[src/rtl/counter_pkg.sv]
// -----------------------------------------------------------------------------
// counter_pkg
// Shared encodings for the counter and timer family.
//   DIR_UP / DIR_DN     : values of the dir input (count up / count down)
//   MODE_WRAP / MODE_SAT: values of the sat input (wrap modulo / saturate)
// -----------------------------------------------------------------------------
package counter_pkg;

  localparam logic DIR_UP    = 1'b1;
  localparam logic DIR_DN    = 1'b0;
  localparam logic MODE_WRAP = 1'b0;
  localparam logic MODE_SAT  = 1'b1;

endpackage : counter_pkg

[src/rtl/updown_next_calc.sv]
// -----------------------------------------------------------------------------
// updown_next_calc
// Purely combinational next-count computation for the up/down modulo counter.
// Works out the value the counter would take if it counted this cycle, and
// whether that count crosses a boundary.
//
// Ports:
//   q        in  WIDTH   current count (always 0 .. MAX_VAL)
//   dir      in  1       1 = up, 0 = down
//   sat      in  1       0 = wrap modulo MAX_VAL+1, 1 = saturate at rails
//   step     in  STEP_W  requested increment, clamped to MAX_VAL
//   q_next   out WIDTH   candidate next count
//   cross_up out 1       up count went past MAX_VAL
//   cross_dn out 1       down count went below 0
// -----------------------------------------------------------------------------
module updown_next_calc
  import counter_pkg::*;
#(
  parameter int WIDTH   = 8,
  parameter int MAX_VAL = 2**WIDTH - 1,
  parameter int STEP_W  = 4
) (
  input  logic [WIDTH-1:0]  q,
  input  logic              dir,
  input  logic              sat,
  input  logic [STEP_W-1:0] step,
  output logic [WIDTH-1:0]  q_next,
  output logic              cross_up,
  output logic              cross_dn
);

  // One extra bit so q + s never overflows before the boundary compare.
  localparam int             W1      = WIDTH + 1;
  localparam logic [WIDTH:0] MAX_EXT = W1'(MAX_VAL);
  localparam logic [WIDTH:0] MOD_EXT = W1'(MAX_VAL + 1);

  // Effective step: a step larger than the whole range is treated as the
  // range itself, which keeps every count to at most one wrap.
  function automatic logic [WIDTH:0] clamp_step(input logic [STEP_W-1:0] st);
    logic [WIDTH:0] st_ext;
    st_ext = W1'(st);
    return (st_ext > MAX_EXT) ? MAX_EXT : st_ext;
  endfunction

  // Result of a crossing: the rail in saturate mode, the wrapped value otherwise.
  function automatic logic [WIDTH-1:0] sat_or_wrap(input logic           mode,
                                                   input logic [WIDTH:0] wrapped,
                                                   input logic [WIDTH:0] rail);
    logic [WIDTH:0] pick;
    pick = (mode == MODE_SAT) ? rail : wrapped;
    return pick[WIDTH-1:0];
  endfunction

  logic [WIDTH:0]   s;
  logic [WIDTH:0]   q_ext;
  logic [WIDTH:0]   up_sum;
  logic [WIDTH:0]   dn_wrap;
  logic [WIDTH-1:0] dn_plain;

  always_comb begin
    s        = clamp_step(step);
    q_ext    = W1'(q);
    up_sum   = q_ext + s;
    // Only used when s > q, so the result lies in 0 .. MAX_VAL.
    dn_wrap  = q_ext + MOD_EXT - s;
    // Only used when s <= q, so s fits in WIDTH bits.
    dn_plain = q - s[WIDTH-1:0];

    q_next   = q;
    cross_up = 1'b0;
    cross_dn = 1'b0;

    if (dir == DIR_UP) begin
      if (up_sum > MAX_EXT) begin
        // Also covers saturated hold: q == MAX_VAL with s > 0.
        cross_up = 1'b1;
        q_next   = sat_or_wrap(sat, up_sum - MOD_EXT, MAX_EXT);
      end else begin
        q_next   = up_sum[WIDTH-1:0];
      end
    end else begin
      if (s <= q_ext) begin
        q_next   = dn_plain;
      end else begin
        cross_dn = 1'b1;
        q_next   = sat_or_wrap(sat, dn_wrap, '0);
      end
    end
  end

endmodule : updown_next_calc

[src/rtl/updown_counter_mod.sv]
// -----------------------------------------------------------------------------
// updown_counter_mod
// Parametrised up/down modulo counter with run-time wrap/saturate selection,
// per-cycle step size, synchronous parallel load and sticky boundary flags.
//
// Ports:
//   clk       in  1       rising-edge clock
//   arst      in  1       synchronous active-high reset
//   en        in  1       count enable
//   dir       in  1       1 = up, 0 = down
//   sat       in  1       0 = wrap, 1 = saturate
//   step      in  STEP_W  increment per enabled cycle (0 = hold)
//   load      in  1       parallel load, beats en
//   load_val  in  WIDTH   load value, clamped to MAX_VAL
//   clr_flags in  1       clears ovf/udf (a same-cycle crossing wins)
//   q         out WIDTH   registered count
//   tc        out 1       terminal count for the current direction (comb)
//   evt       out 1       one-cycle pulse aligned with a crossing's result
//   ovf       out 1       sticky up-crossing flag
//   udf       out 1       sticky down-crossing flag
// -----------------------------------------------------------------------------
module updown_counter_mod
  import counter_pkg::*;
#(
  parameter int WIDTH   = 8,
  parameter int MAX_VAL = 2**WIDTH - 1,
  parameter int STEP_W  = 4
) (
  input  logic              clk,
  input  logic              arst,
  input  logic              en,
  input  logic              dir,
  input  logic              sat,
  input  logic [STEP_W-1:0] step,
  input  logic              load,
  input  logic [WIDTH-1:0]  load_val,
  input  logic              clr_flags,
  output logic [WIDTH-1:0]  q,
  output logic              tc,
  output logic              evt,
  output logic              ovf,
  output logic              udf
);

  if (MAX_VAL < 1 || MAX_VAL > (2**WIDTH) - 1 || STEP_W < 1 || STEP_W > WIDTH) begin : g_param_check
    $fatal(1, "updown_counter_mod: illegal parameters WIDTH=%0d MAX_VAL=%0d STEP_W=%0d",
           WIDTH, MAX_VAL, STEP_W);
  end

  localparam logic [WIDTH-1:0] MAX_Q = WIDTH'(MAX_VAL);

  function automatic logic [WIDTH-1:0] clamp_load(input logic [WIDTH-1:0] v);
    return (v > MAX_Q) ? MAX_Q : v;
  endfunction

  logic [WIDTH-1:0] cnt_p1;
  logic             evt_p1;
  logic             ovf_p1;
  logic             udf_p1;

  logic [WIDTH-1:0] q_next;
  logic             cross_up;
  logic             cross_dn;
  logic             count_take;
  logic             ovf_set;
  logic             udf_set;

  updown_next_calc #(
    .WIDTH   (WIDTH),
    .MAX_VAL (MAX_VAL),
    .STEP_W  (STEP_W)
  ) u_next (
    .q        (cnt_p1),
    .dir      (dir),
    .sat      (sat),
    .step     (step),
    .q_next   (q_next),
    .cross_up (cross_up),
    .cross_dn (cross_dn)
  );

  // A crossing only counts when the count is actually applied (load wins).
  assign count_take = en & ~load;
  assign ovf_set    = count_take & cross_up;
  assign udf_set    = count_take & cross_dn;

  // ---- stage p1: count, event and flag registers ----
  always_ff @(posedge clk) begin
    if (arst) begin
      cnt_p1 <= '0;
      evt_p1 <= 1'b0;
      ovf_p1 <= 1'b0;
      udf_p1 <= 1'b0;
    end else begin
      if (load) begin
        cnt_p1 <= clamp_load(load_val);
      end else if (en) begin
        cnt_p1 <= q_next;
      end
      evt_p1 <= ovf_set | udf_set;
      ovf_p1 <= ovf_set | (ovf_p1 & ~clr_flags);
      udf_p1 <= udf_set | (udf_p1 & ~clr_flags);
    end
  end

  assign q   = cnt_p1;
  assign evt = evt_p1;
  assign ovf = ovf_p1;
  assign udf = udf_p1;
  assign tc  = (dir == DIR_UP) ? (cnt_p1 == MAX_Q) : (cnt_p1 == '0);

endmodule : updown_counter_mod

[config.mk]
export PLATFORM = asap7
export DESIGN_NAME = updown_counter_mod
export DESIGN_NICKNAME = d
export VERILOG_FILES = /design/src/rtl/counter_pkg.sv /design/src/rtl/updown_next_calc.sv /design/src/rtl/updown_counter_mod.sv
export SDC_FILE = /design/constraint.sdc
export NUM_CORES = 1
export LEC_CHECK = 0
export ABC_CLOCK_PERIOD_IN_PS = 300
export BUFFER_PORTS_ARGS = -buffer_cell BUFx2_ASAP7_75t_R
export CAP_MARGIN = 20
export CORE_ASPECT_RATIO = 1.5
export CORE_MARGIN = 0.5
export CORE_UTILIZATION = 50
export CORNER = BC
export DETAILED_ROUTE_END_ITERATION = 8
export HOLD_SLACK_MARGIN = 8.0
export PLACE_DENSITY = 0.74
export SLEW_MARGIN = 20
export SYNTH_ARGS = -nofsm -noshare
export SYNTH_HDL_FRONTEND = slang
export SYNTH_SLANG_ARGS = --single-unit
[constraint.sdc]
# times in ps, capacitances in fF
create_clock -name clk -period 300 [get_ports clk]
set_input_delay 60 -clock clk [delete_from_list [all_inputs] [get_ports clk]]
set_output_delay 60 -clock clk [all_outputs]
set_load 1 [all_outputs]
==> results of run 1 <==
-- worst max path at each step --
stage / start / endpoint / slack [ps] / depth (start not counted)
floorplan: q[0]$_SDFFE_PP0P_ / q[0]$_SDFFE_PP0P_ / 55 / 9
global route: q[5]$_SDFFE_PP0P_ / tc / 25 / 5
finish: q[5]$_SDFFE_PP0P_ / tc / 29 / 5
global placement: step[1] / q[0]$_SDFFE_PP0P_ / 38 / 9
CTS: q[5]$_SDFFE_PP0P_ / tc / 32 / 5
detailed placement: step[1] / q[0]$_SDFFE_PP0P_ / 35 / 9
-- per-layer routing --
metal | routed length [um] | GRT usage (%) | up-vias
M1 | - | - | 582
M2 | 121 | 19.4 | 796
M3 | 218 | 24.1 | 86
M4 | 22 | 1.23 | 20
M5 | 20 | 4.74 | 0
M6 | 0 | 0 | 0
M7 | 0 | 0 | -
-- metrics by stage --
stage	instance area (um2)	hold WS, ps	instances	power (W)
finish	20.6	45.9	232	0.000193
global route	20.6	44.5	232	0.000199
CTS	20.6	44.9	232	0.000193
detailed placement	20.3	49.0	228	0.000156
global placement	20.3	48.1	228	0.000155
floorplan	17.4	47.2	155	0.000142
-- worst max-delay path: stages (launching register included) --
cell,delay [ps]
DFFHQNx1,58
AND2x2,26
AND3x1,32
AND5x1,32
AO21x1,15
BUFx2,14
-- area by class of cell --
type                       count  area, um2  area share [%]
sequential                    11       3.21            15.6
tap                           52       1.52            7.37
clock buffer                   4      0.292            1.42
inverter                      23       1.06            5.17
multi-input combinational    111       12.2            59.4
timing repair buffer          31       2.27            11.0
-- flip-flops by register name, summed over array words and instances, names as in the netlist --
name,count
ovf,1
evt,1
q,8
udf,1
-- kinds of logic after synthesis --
group / after synthesis / synth area share, %
adders and majority gates: 6 / 5.37
and+or+nand+nor: 54 / 28.9
DFF: 11 / 18.5
AOI/OAI and AO/OA: 45 / 30.5
buffers and inverters: 33 / 11.2
xor gates and xnor gates: 6 / 5.54
-- power by group through the flow --
stage	logic [W]	registers, W	clock network (W)
2_1_floorplan	0.0000756	0.0000660	0
3_3_place_gp	0.0000851	0.0000698	0
3_5_place_dp	0.0000860	0.0000698	0
4_1_cts	0.0000863	0.0000679	0.0000387
5_1_grt	0.0000895	0.0000684	0.0000407
6_report	0.0000865	0.0000680	0.0000388
-- layout by cell type, fill, tap and decap left out, drive strengths merged, types with 5 or more instances in the layout --
| cell | n |
|---|---|
| AO21 | 8 |
| NAND2 | 10 |
| NOR2 | 10 |
| INV | 23 |
| DFFHQN | 11 |
| AND3 | 7 |
| AND2 | 10 |
| AOI21 | 6 |
| OA21 | 10 |
| AO221 | 6 |
| BUF | 35 |
| XNOR2 | 5 |
==> results.md, run 1 <==
- Top_reg_cell synth: DFFHQNx1
- Arrival time worst endpoint: 211 ps
- Crit path time final: 271 ps
- Ports: 31
- Fillers: 216
- Final Max Tran Viols: 0
- GRT Residual Overflow: 0
- Share of the synthesized area in the top cell type: 18.5%
- Sequential area share after synthesis: 18.5%
- Root Driver: BUFx2
- Hold Path Cell Cnt: 2
- Final Hold Violating Endpoints: 0
- Clock Power Share: 20.1%
- Area contributors post-synth: DFFHQNx1 (18%), OA21x2 (5.9%), INVx1 (5.3%), AND2x2 (5.0%), NAND2x1 (5.0%)
- Unrepaired setup endpoints after global routing: false
- Crit. End Element: output port
- Max-Cap Viols: 0
- Vias per cell: 6.40
- Syn Inst Count: 155
- Async set or reset register ratio after synthesis: 0%
- Startpoint types: flop
- Pre-CTS setup slack: 34.8 ps
- Ant diodes: 0
- Buffers on Ports: 30
- CTS Buf Count: 3
- GP Congestion: 0.510
- Post-Syn Area: 17.4 um2
- Slack of the critical path: 29.3 ps
- Residual DRC count: 0
- CTS Sinks: 11
- R2r setup slk: 45 ps
- Internal Power: 0.000123 W
- Worst-Margin Slew: 67.9 ps
- YS warnings: 1
- Hold Buf Count CTS: 0
- Hold_sp: arst
- Total die area: 47.8 um2
- P_sw: 0.0000702 W
- Reg2Reg Depth: 9
- Via count: 1484
- Leak pwr: 12.4 nW
- Clock Path Buffers: 2
- Chip height: 8.22 um
- DP HPWL: 306 um
- Worst Path Required: 240 ps
- Syn_area_per_cell: 0.112 um2
- Routed Antenna Nets: 0
- Setup Skew: 2.02 ps
- Combinational share of power: 44.7%
- Switching part of the total power: 36.3%
- Global-route wire length before repair: 622 um
- Final WL: 382 um
- PD cells: 9390 mW/mm2
- PostCTS Resize Cnt: 0
- Reg2reg end: q[0]$_SDFFE_PP0P_
- Status: finished, final reports clean
- Synth cell types: 34
- Util after Layout: 61.7%
- Clock latency on the worst-skew pair: 31 ps
- Post-Syn Nets: 176
- Clock-pin slew on the worst setup and hold paths: 18 ps
- WL/cell: 1.65 um
- #FFs+latches synth: 11
- Share of cells above drive strength 1: 43.3%
- RR Startpoint: q[0]$_SDFFE_PP0P_
- Final worst-path cycle share: 90.2%
- Largest net degree at the start of global routing: 19
- Core ar.: 33.4 um2
- Fmax achieved: 3690 MHz
- Hold EP: evt$_SDFF_PP0_
- 1st-iter DRT viols: 39
- Rows: 26
- Number of H-tree levels: 1
- Die width: 5.81 um
- Pre-antenna DRT Iters: 3
- Final setup viols: 0
- Area Growth Syn to Fin: 18.5%
- Vias in the first global route: 1478
- Post-synth top area cell: DFFHQNx1
- Crit-path max FO: 7
- CTS tree: built
- Top cells by count, synth: INVx1 (21), DFFHQNx1 (11)
- GRT Total Usage: 10.4%
- Post-CTS setup buffers: 0
- Starting density of the core: 52.1%
- Sequential Power Share: 35.2%
- Worst Hold Class: in2reg
- NumNets Final: 202
- Count leader, synth: INVx1
- Slew margin rel.: 78.8%
- Final TNS setup: 0 ps
- Maximum VDD drop: 0.00294 V
- Class of the most critical setup path: reg2out
Note: power is estimated with default switching activity, not from simulation.
==> inputs of run 2 (changes only) <==
ABC_AREA = 1   (was default)
PLACE_DENSITY = 0.73   (was 0.74)
==> results.md, run 2 <==
- Status: finished, final reports clean
- Post-synth top area cell: DFFHQNx1
- M2 Resource Use GR: 18.5%
- Class of the most critical setup path: reg2out
- Count leader, synth: INVx1
- Vias per cell: 5.89
- Critical path origin: q[1]$_SDFFE_PP0P_
- GR peak layer: M3
- M4 Track Usage GR: 1.21%
- Slew margin rel.: 76.6%
- Share of the synthesized area in the top cell type: 17.8%
- Cell Area, Placed: 21.3 um2
- Final worst-path cycle share: 79.2%
- Crit path buf inv count: 2
- Worst-Margin Slew: 75.0 ps
- CTS tree: built
- Crit-path max FO: 7
- Sequential area share after synthesis: 17.8%
- Root Driver: BUFx2
- Routed Antenna Nets: 0
- WL/cell: 1.56 um
- PostCTS Resize Cnt: 0
- Worst Hold Class: in2reg
- Top_reg_cell synth: DFFHQNx1
- RR Startpoint: q[1]$_SDFFE_PP0P_
- Final WL: 363 um
- Residual DRC count: 0
- Buffers on Ports: 30
- Largest net degree at the start of global routing: 12
- Global-route wire length before repair: 606 um
- Final TNS setup: 0 ps
- CP Cell Sequence: INVx1 > AND5x1 > AO32x1 > BUFx2
- Ports: 31
- Number of H-tree levels: 1
- Startpoint types: flop
- Post-Syn Area: 18.1 um2
- Total die area: 49.4 um2
- Rows: 27
- Final setup viols: 0
- PD cells: 9540 mW/mm2
- Fin area: 21.6 um2
- 1st-iter DRT viols: 11
- Pre-CTS setup slack: 58.9 ps
- Die width: 5.91 um
- Reg2reg end: q[5]$_SDFFE_PP0P_
- Commonest cells after routing, fill and taps aside: BUFx2 (34), INVx1 (24), AOI21x1 (22), NAND2x1 (15), DFFHQNx1 (11)
- Final Hold Violating Endpoints: 0
- Slowest CP cell: DFFHQNx1
- Top cells by count, synth: INVx1 (24), AOI21x1 (22), NAND2x1 (15)
- R2r setup slk: 72 ps
- Starting density of the core: 50.9%
- Total power: 0.000206 W
- Clock Path Buffers: 2
- Vias in the first global route: 1437
- GP Congestion: 0.526
- Setup Skew: 2.09 ps
- M4 wirelength from detailed routing: 17 um
- Arrival time worst endpoint: 177 ps
- Most common cell after layout, fill and taps aside: BUFx2
- Worst Path Required: 240 ps
- CP peak stage delay: 65 ps
- Reg2Reg Depth: 6
- NumNets Final: 200
- Hold Buf Count CTS: 0
- Slack of the critical path: 62.5 ps
- #FFs+latches synth: 11
- Post-CTS setup buffers: 0
- Core ar.: 35.4 um2
- Maximum VDD drop: 0.00292 V
- Crit path time final: 237 ps
- Max-Cap Viols: 0
- GRT Residual Overflow: 0
- Clock-pin slew on the worst setup and hold paths: 17 ps
- DP HPWL: 302 um
- M3 usage: 23.7%
- Clock latency on the worst-skew pair: 31 ps
- Final Max Tran Viols: 0
- Leak pwr: 12.6 nW
- GRT Total Usage: 9.96%
- Synth cell types: 32
- Post-Syn Nets: 170
- Area Growth Syn to Fin: 19.7%
- WP depth: 4
- Via count: 1367
- Number of flip-flops in the largest register: 8
- YS warnings: 1
- Fmax achieved: 4210 MHz
- Syn Inst Count: 149
- Share of cells above drive strength 1: 34.3%
- Unrepaired setup endpoints after global routing: false
- Crit path max-delay family: flip-flops
- Chip height: 8.36 um
- Pre-antenna DRT Iters: 2
- Routed wire length on M3: 212 um
- Syn_area_per_cell: 0.121 um2
- Async set or reset register ratio after synthesis: 0%
- Ant diodes: 0
- Area contributors post-synth: DFFHQNx1 (18%), AOI21x1 (14%), XOR2x2 (8.0%), NAND2x1 (7.3%), NAND3x1 (6.2%)
- Wl on M2: 116 um
- Crit. End Element: output port
- Crit path capture: tc
- CTS Buf Count: 3
- CTS Sinks: 11
-- run 2: cell count changes in the layout (fill, tap and decap cells not counted), moves of 5 or more --
| cell | change |
|---|---|
| AOI21x1 | +16 |
| NAND2x1 | +5 |
| AO221x1 | -5 |
| AO21x1 | -5 |
| XOR2x2 | +8 |
| NAND3x1 | +5 |
| OA21x2 | -9 |
-- run 2: stage by stage --
step	utilization (%)	instances	hold WS, ps
after floorplan	-	149	48.9
after global placement	60.2	228	47.7
after detailed placement	60.2	228	48.9
after CTS	61.0	232	49.2
after global routing	61.0	232	49.3
final	61.0	232	48.9
-- run 2: worst min-delay path by stage --
| stage | slack, ps | cells past startpoint | startpoint | to |
|---|---|---|---|---|
| 4_1_cts | 49 | 4 | clr_flags | udf$_SDFF_PP0_ |
| 3_3_place_gp | 48 | 3 | ovf$_SDFF_PP0_ | ovf$_SDFF_PP0_ |
| 5_1_grt | 49 | 4 | clr_flags | ovf$_SDFF_PP0_ |
| 2_1_floorplan | 49 | 3 | ovf$_SDFF_PP0_ | ovf$_SDFF_PP0_ |
| 6_report | 49 | 4 | clr_flags | udf$_SDFF_PP0_ |
| 3_5_place_dp | 49 | 3 | ovf$_SDFF_PP0_ | ovf$_SDFF_PP0_ |
-- run 2: area by class of cell --
| cell class | count | area, um2 |
|---|---|---|
| fillers | 217 | 13.8 |
| multi-input cells | 107 | 13.2 |
| flip-flops and latches | 11 | 3.21 |
| repair buffers | 30 | 2.19 |
| well taps | 54 | 1.57 |
| inverters | 26 | 1.17 |
| clock buffers | 4 | 0.292 |
-- run 2: logic make-up after synthesis --
logic type	synth area share, %
DFF	17.8
AOI/OAI and AO/OA	28.0
and+or+nand+nor	30.5
xor gates and xnor gates	10.8
buffers and inverters	9.21
adders and majority gates	3.72
-- run 2: report_power, final --
part | internal [W] | switching, W | total (W) | leakage (nW)
Sequential | 0.0000598 | 0.00000688 | 0.0000667 | 1.79
Combinational | 0.0000454 | 0.0000553 | 0.000101 | 10.6
Clock | 0.0000177 | 0.0000211 | 0.0000388 | 0.174
-- run 2: metal layers --
metal,vias up,part of all wire (%)
M4,21,4.7
M1,537,-
M2,741,32
M6,0,0
M5,0,4.4
M3,68,58
M7,-,0
-- run 2: worst reg2reg max path, delay by kind of cell (launching register included) --
| family | cells | stage delay, ps |
|---|---|---|
| flops | 1 | 65 |
| simple gates | 3 | 59 |
| compound gates | 2 | 49 |
| fa+ha+maj | 1 | 44 |
==> inputs of run 3 (changes only) <==
ABC_CLOCK_PERIOD_IN_PS = 210   (was 300)
PLACE_DENSITY = 0.76   (was 0.73)
clock period = 210 ps   (was 300 ps; I/O delays follow)
==> results.md, run 3 (synthesis results as in run 2) <==
- Status: finished, final reports clean
- Root Driver: BUFx2
- PD cells: 13400 mW/mm2
- Maximum VDD drop: 0.00564 V
- Ports: 31
- CTS Sinks: 11
- Slowest CP cell: DFFHQNx1
- Startpoint types: flop
- Area Growth Syn to Fin: 31.7%
- CTS Buf Count: 3
- Fmax achieved: 4880 MHz
- Starting density of the core: 50.9%
- Final setup viols: 0
- Crit path max-delay family: flip-flops
- Buffers on Ports: 30
- Total die area: 49.4 um2
- Crit. End Element: output port
- Most common cell after layout, fill and taps aside: BUFx2
- Chip height: 8.36 um
- Leak pwr: 15.0 nW
- WL/cell: 1.51 um
- Wl on M2: 117 um
- Class of the most critical setup path: reg2out
- Global-route wire length before repair: 623 um
- Max-Cap Viols: 0
- 1st-iter DRT viols: 39
- NumNets Final: 221
- Routed Antenna Nets: 0
- Vias in the first global route: 1440
- Ant diodes: 0
- Clock latency on the worst-skew pair: 31 ps
- Routed wire length on M3: 223 um
- Worst Path Required: 168 ps
- Final Hold Violating Endpoints: 0
- Vias per cell: 5.68
- Core ar.: 35.4 um2
- Largest net degree at the start of global routing: 12
- Slack of the critical path: 5.10 ps
- Setup Skew: 2.60 ps
- Commonest cells after routing, fill and taps aside: BUFx2 (34), INVx1 (22), AOI21x1 (22), BUFx3 (18), NAND2x1 (14)
- DP HPWL: 318 um
- CP peak stage delay: 48 ps
- Worst Hold Class: in2reg
- Final WL: 381 um
- Via count: 1438
- GRT Total Usage: 10.4%
- Arrival time worst endpoint: 163 ps
- CTS tree: built
- Crit path buf inv count: 2
- GP Congestion: 0.533
- Die width: 5.91 um
- Residual DRC count: 0
- Slew margin rel.: 81.0%
- Pre-CTS setup slack: -0.918 ps
- Final Max Tran Viols: 0
- GRT Residual Overflow: 0
- Pre-antenna DRT Iters: 2
- Crit-path max FO: 4
- Final worst-path cycle share: 97.6%
- Crit path time final: 205 ps
- Worst-Margin Slew: 60.7 ps
- M4 wirelength from detailed routing: 21 um
- Number of H-tree levels: 1
- Util after Layout: 67.1%
- Rows: 27
- CP Cell Sequence: AND3x1 > NAND2x2 > INVx1 > AO32x1 > BUFx2
- DR top layer: M5
- Share of cells above drive strength 1: 45.2%
- Clock Path Buffers: 2
- Clock-pin slew on the worst setup and hold paths: 18 ps
- Number of flip-flops in the largest register: 8
-- run 3: through the flow --
stage          hold slack, ps  power [W]  instances  area, um2  TNS [ps]
6_report                 31.0   0.000318        253       23.8         0
5_1_grt                  30.6   0.000328        253       23.8     -1.28
4_1_cts                  30.9   0.000313        250       23.3         0
3_5_place_dp             48.5   0.000255        242       22.6    -0.918
3_3_place_gp             47.9   0.000253        242       22.6         0
2_1_floorplan            46.3   0.000219        149       18.1         0
-- run 3: layer usage --
layer  vias to the layer above  track usage [%]
M1                         581                -
M2                         758             18.3
M3                          74             25.3
M4                          25             1.39
M5                           0             4.37
M6                           0                0
M7                           -                0
-- run 3: layout make-up --
type | instances | area, um2
multi-input combinational | 107 | 13.3
fill | 201 | 11.6
timing repair buffer | 51 | 4.20
sequential | 11 | 3.27
tap | 54 | 1.57
inverter | 26 | 1.20
clock buffer | 4 | 0.292
-- run 3: timing repair --
action                     CTS  global route
hold buffers                 0             0
resized for setup            3             5
setup endpoints to repair    1             2
pin swaps                    0             1
setup buffers                4             4
-- run 3: worst register-to-register path, stage delays in order (launching register included) --
cell and delay, ps:
DFFHQNx1 46, INVx2 11, NAND2x1 12, FAx1 35, NAND3x2 15, NAND2x2 18
NAND3x2 20, NAND2x1 12, AND2x2 15, OA21x2 15
-- run 3: final timing paths --
| check | slack (ps) | startpoint | cells after the start | endpoint |
|---|---|---|---|---|
| worst min register to register | 49 | ovf$_SDFF_PP0_ | 3 | ovf$_SDFF_PP0_ |
| worst min-delay path | 31 | clr_flags | 4 | ovf$_SDFF_PP0_ |
| worst max-delay path | 5 | q[5]$_SDFFE_PP0P_ | 5 | tc |
| worst max register to register | 7 | q[0]$_SDFFE_PP0P_ | 9 | q[0]$_SDFFE_PP0P_ |
-- run 3: report_power, final --
| group | switching (W) | leakage, nW | internal (W) |
|---|---|---|---|
| Sequential | 0.00000545 | 1.95 | 0.0000862 |
| Combinational | 0.0000887 | 12.9 | 0.0000820 |
| Clock | 0.0000306 | 0.174 | 0.0000253 |
| Total | 0.000125 | 15.0 | 0.000194 |
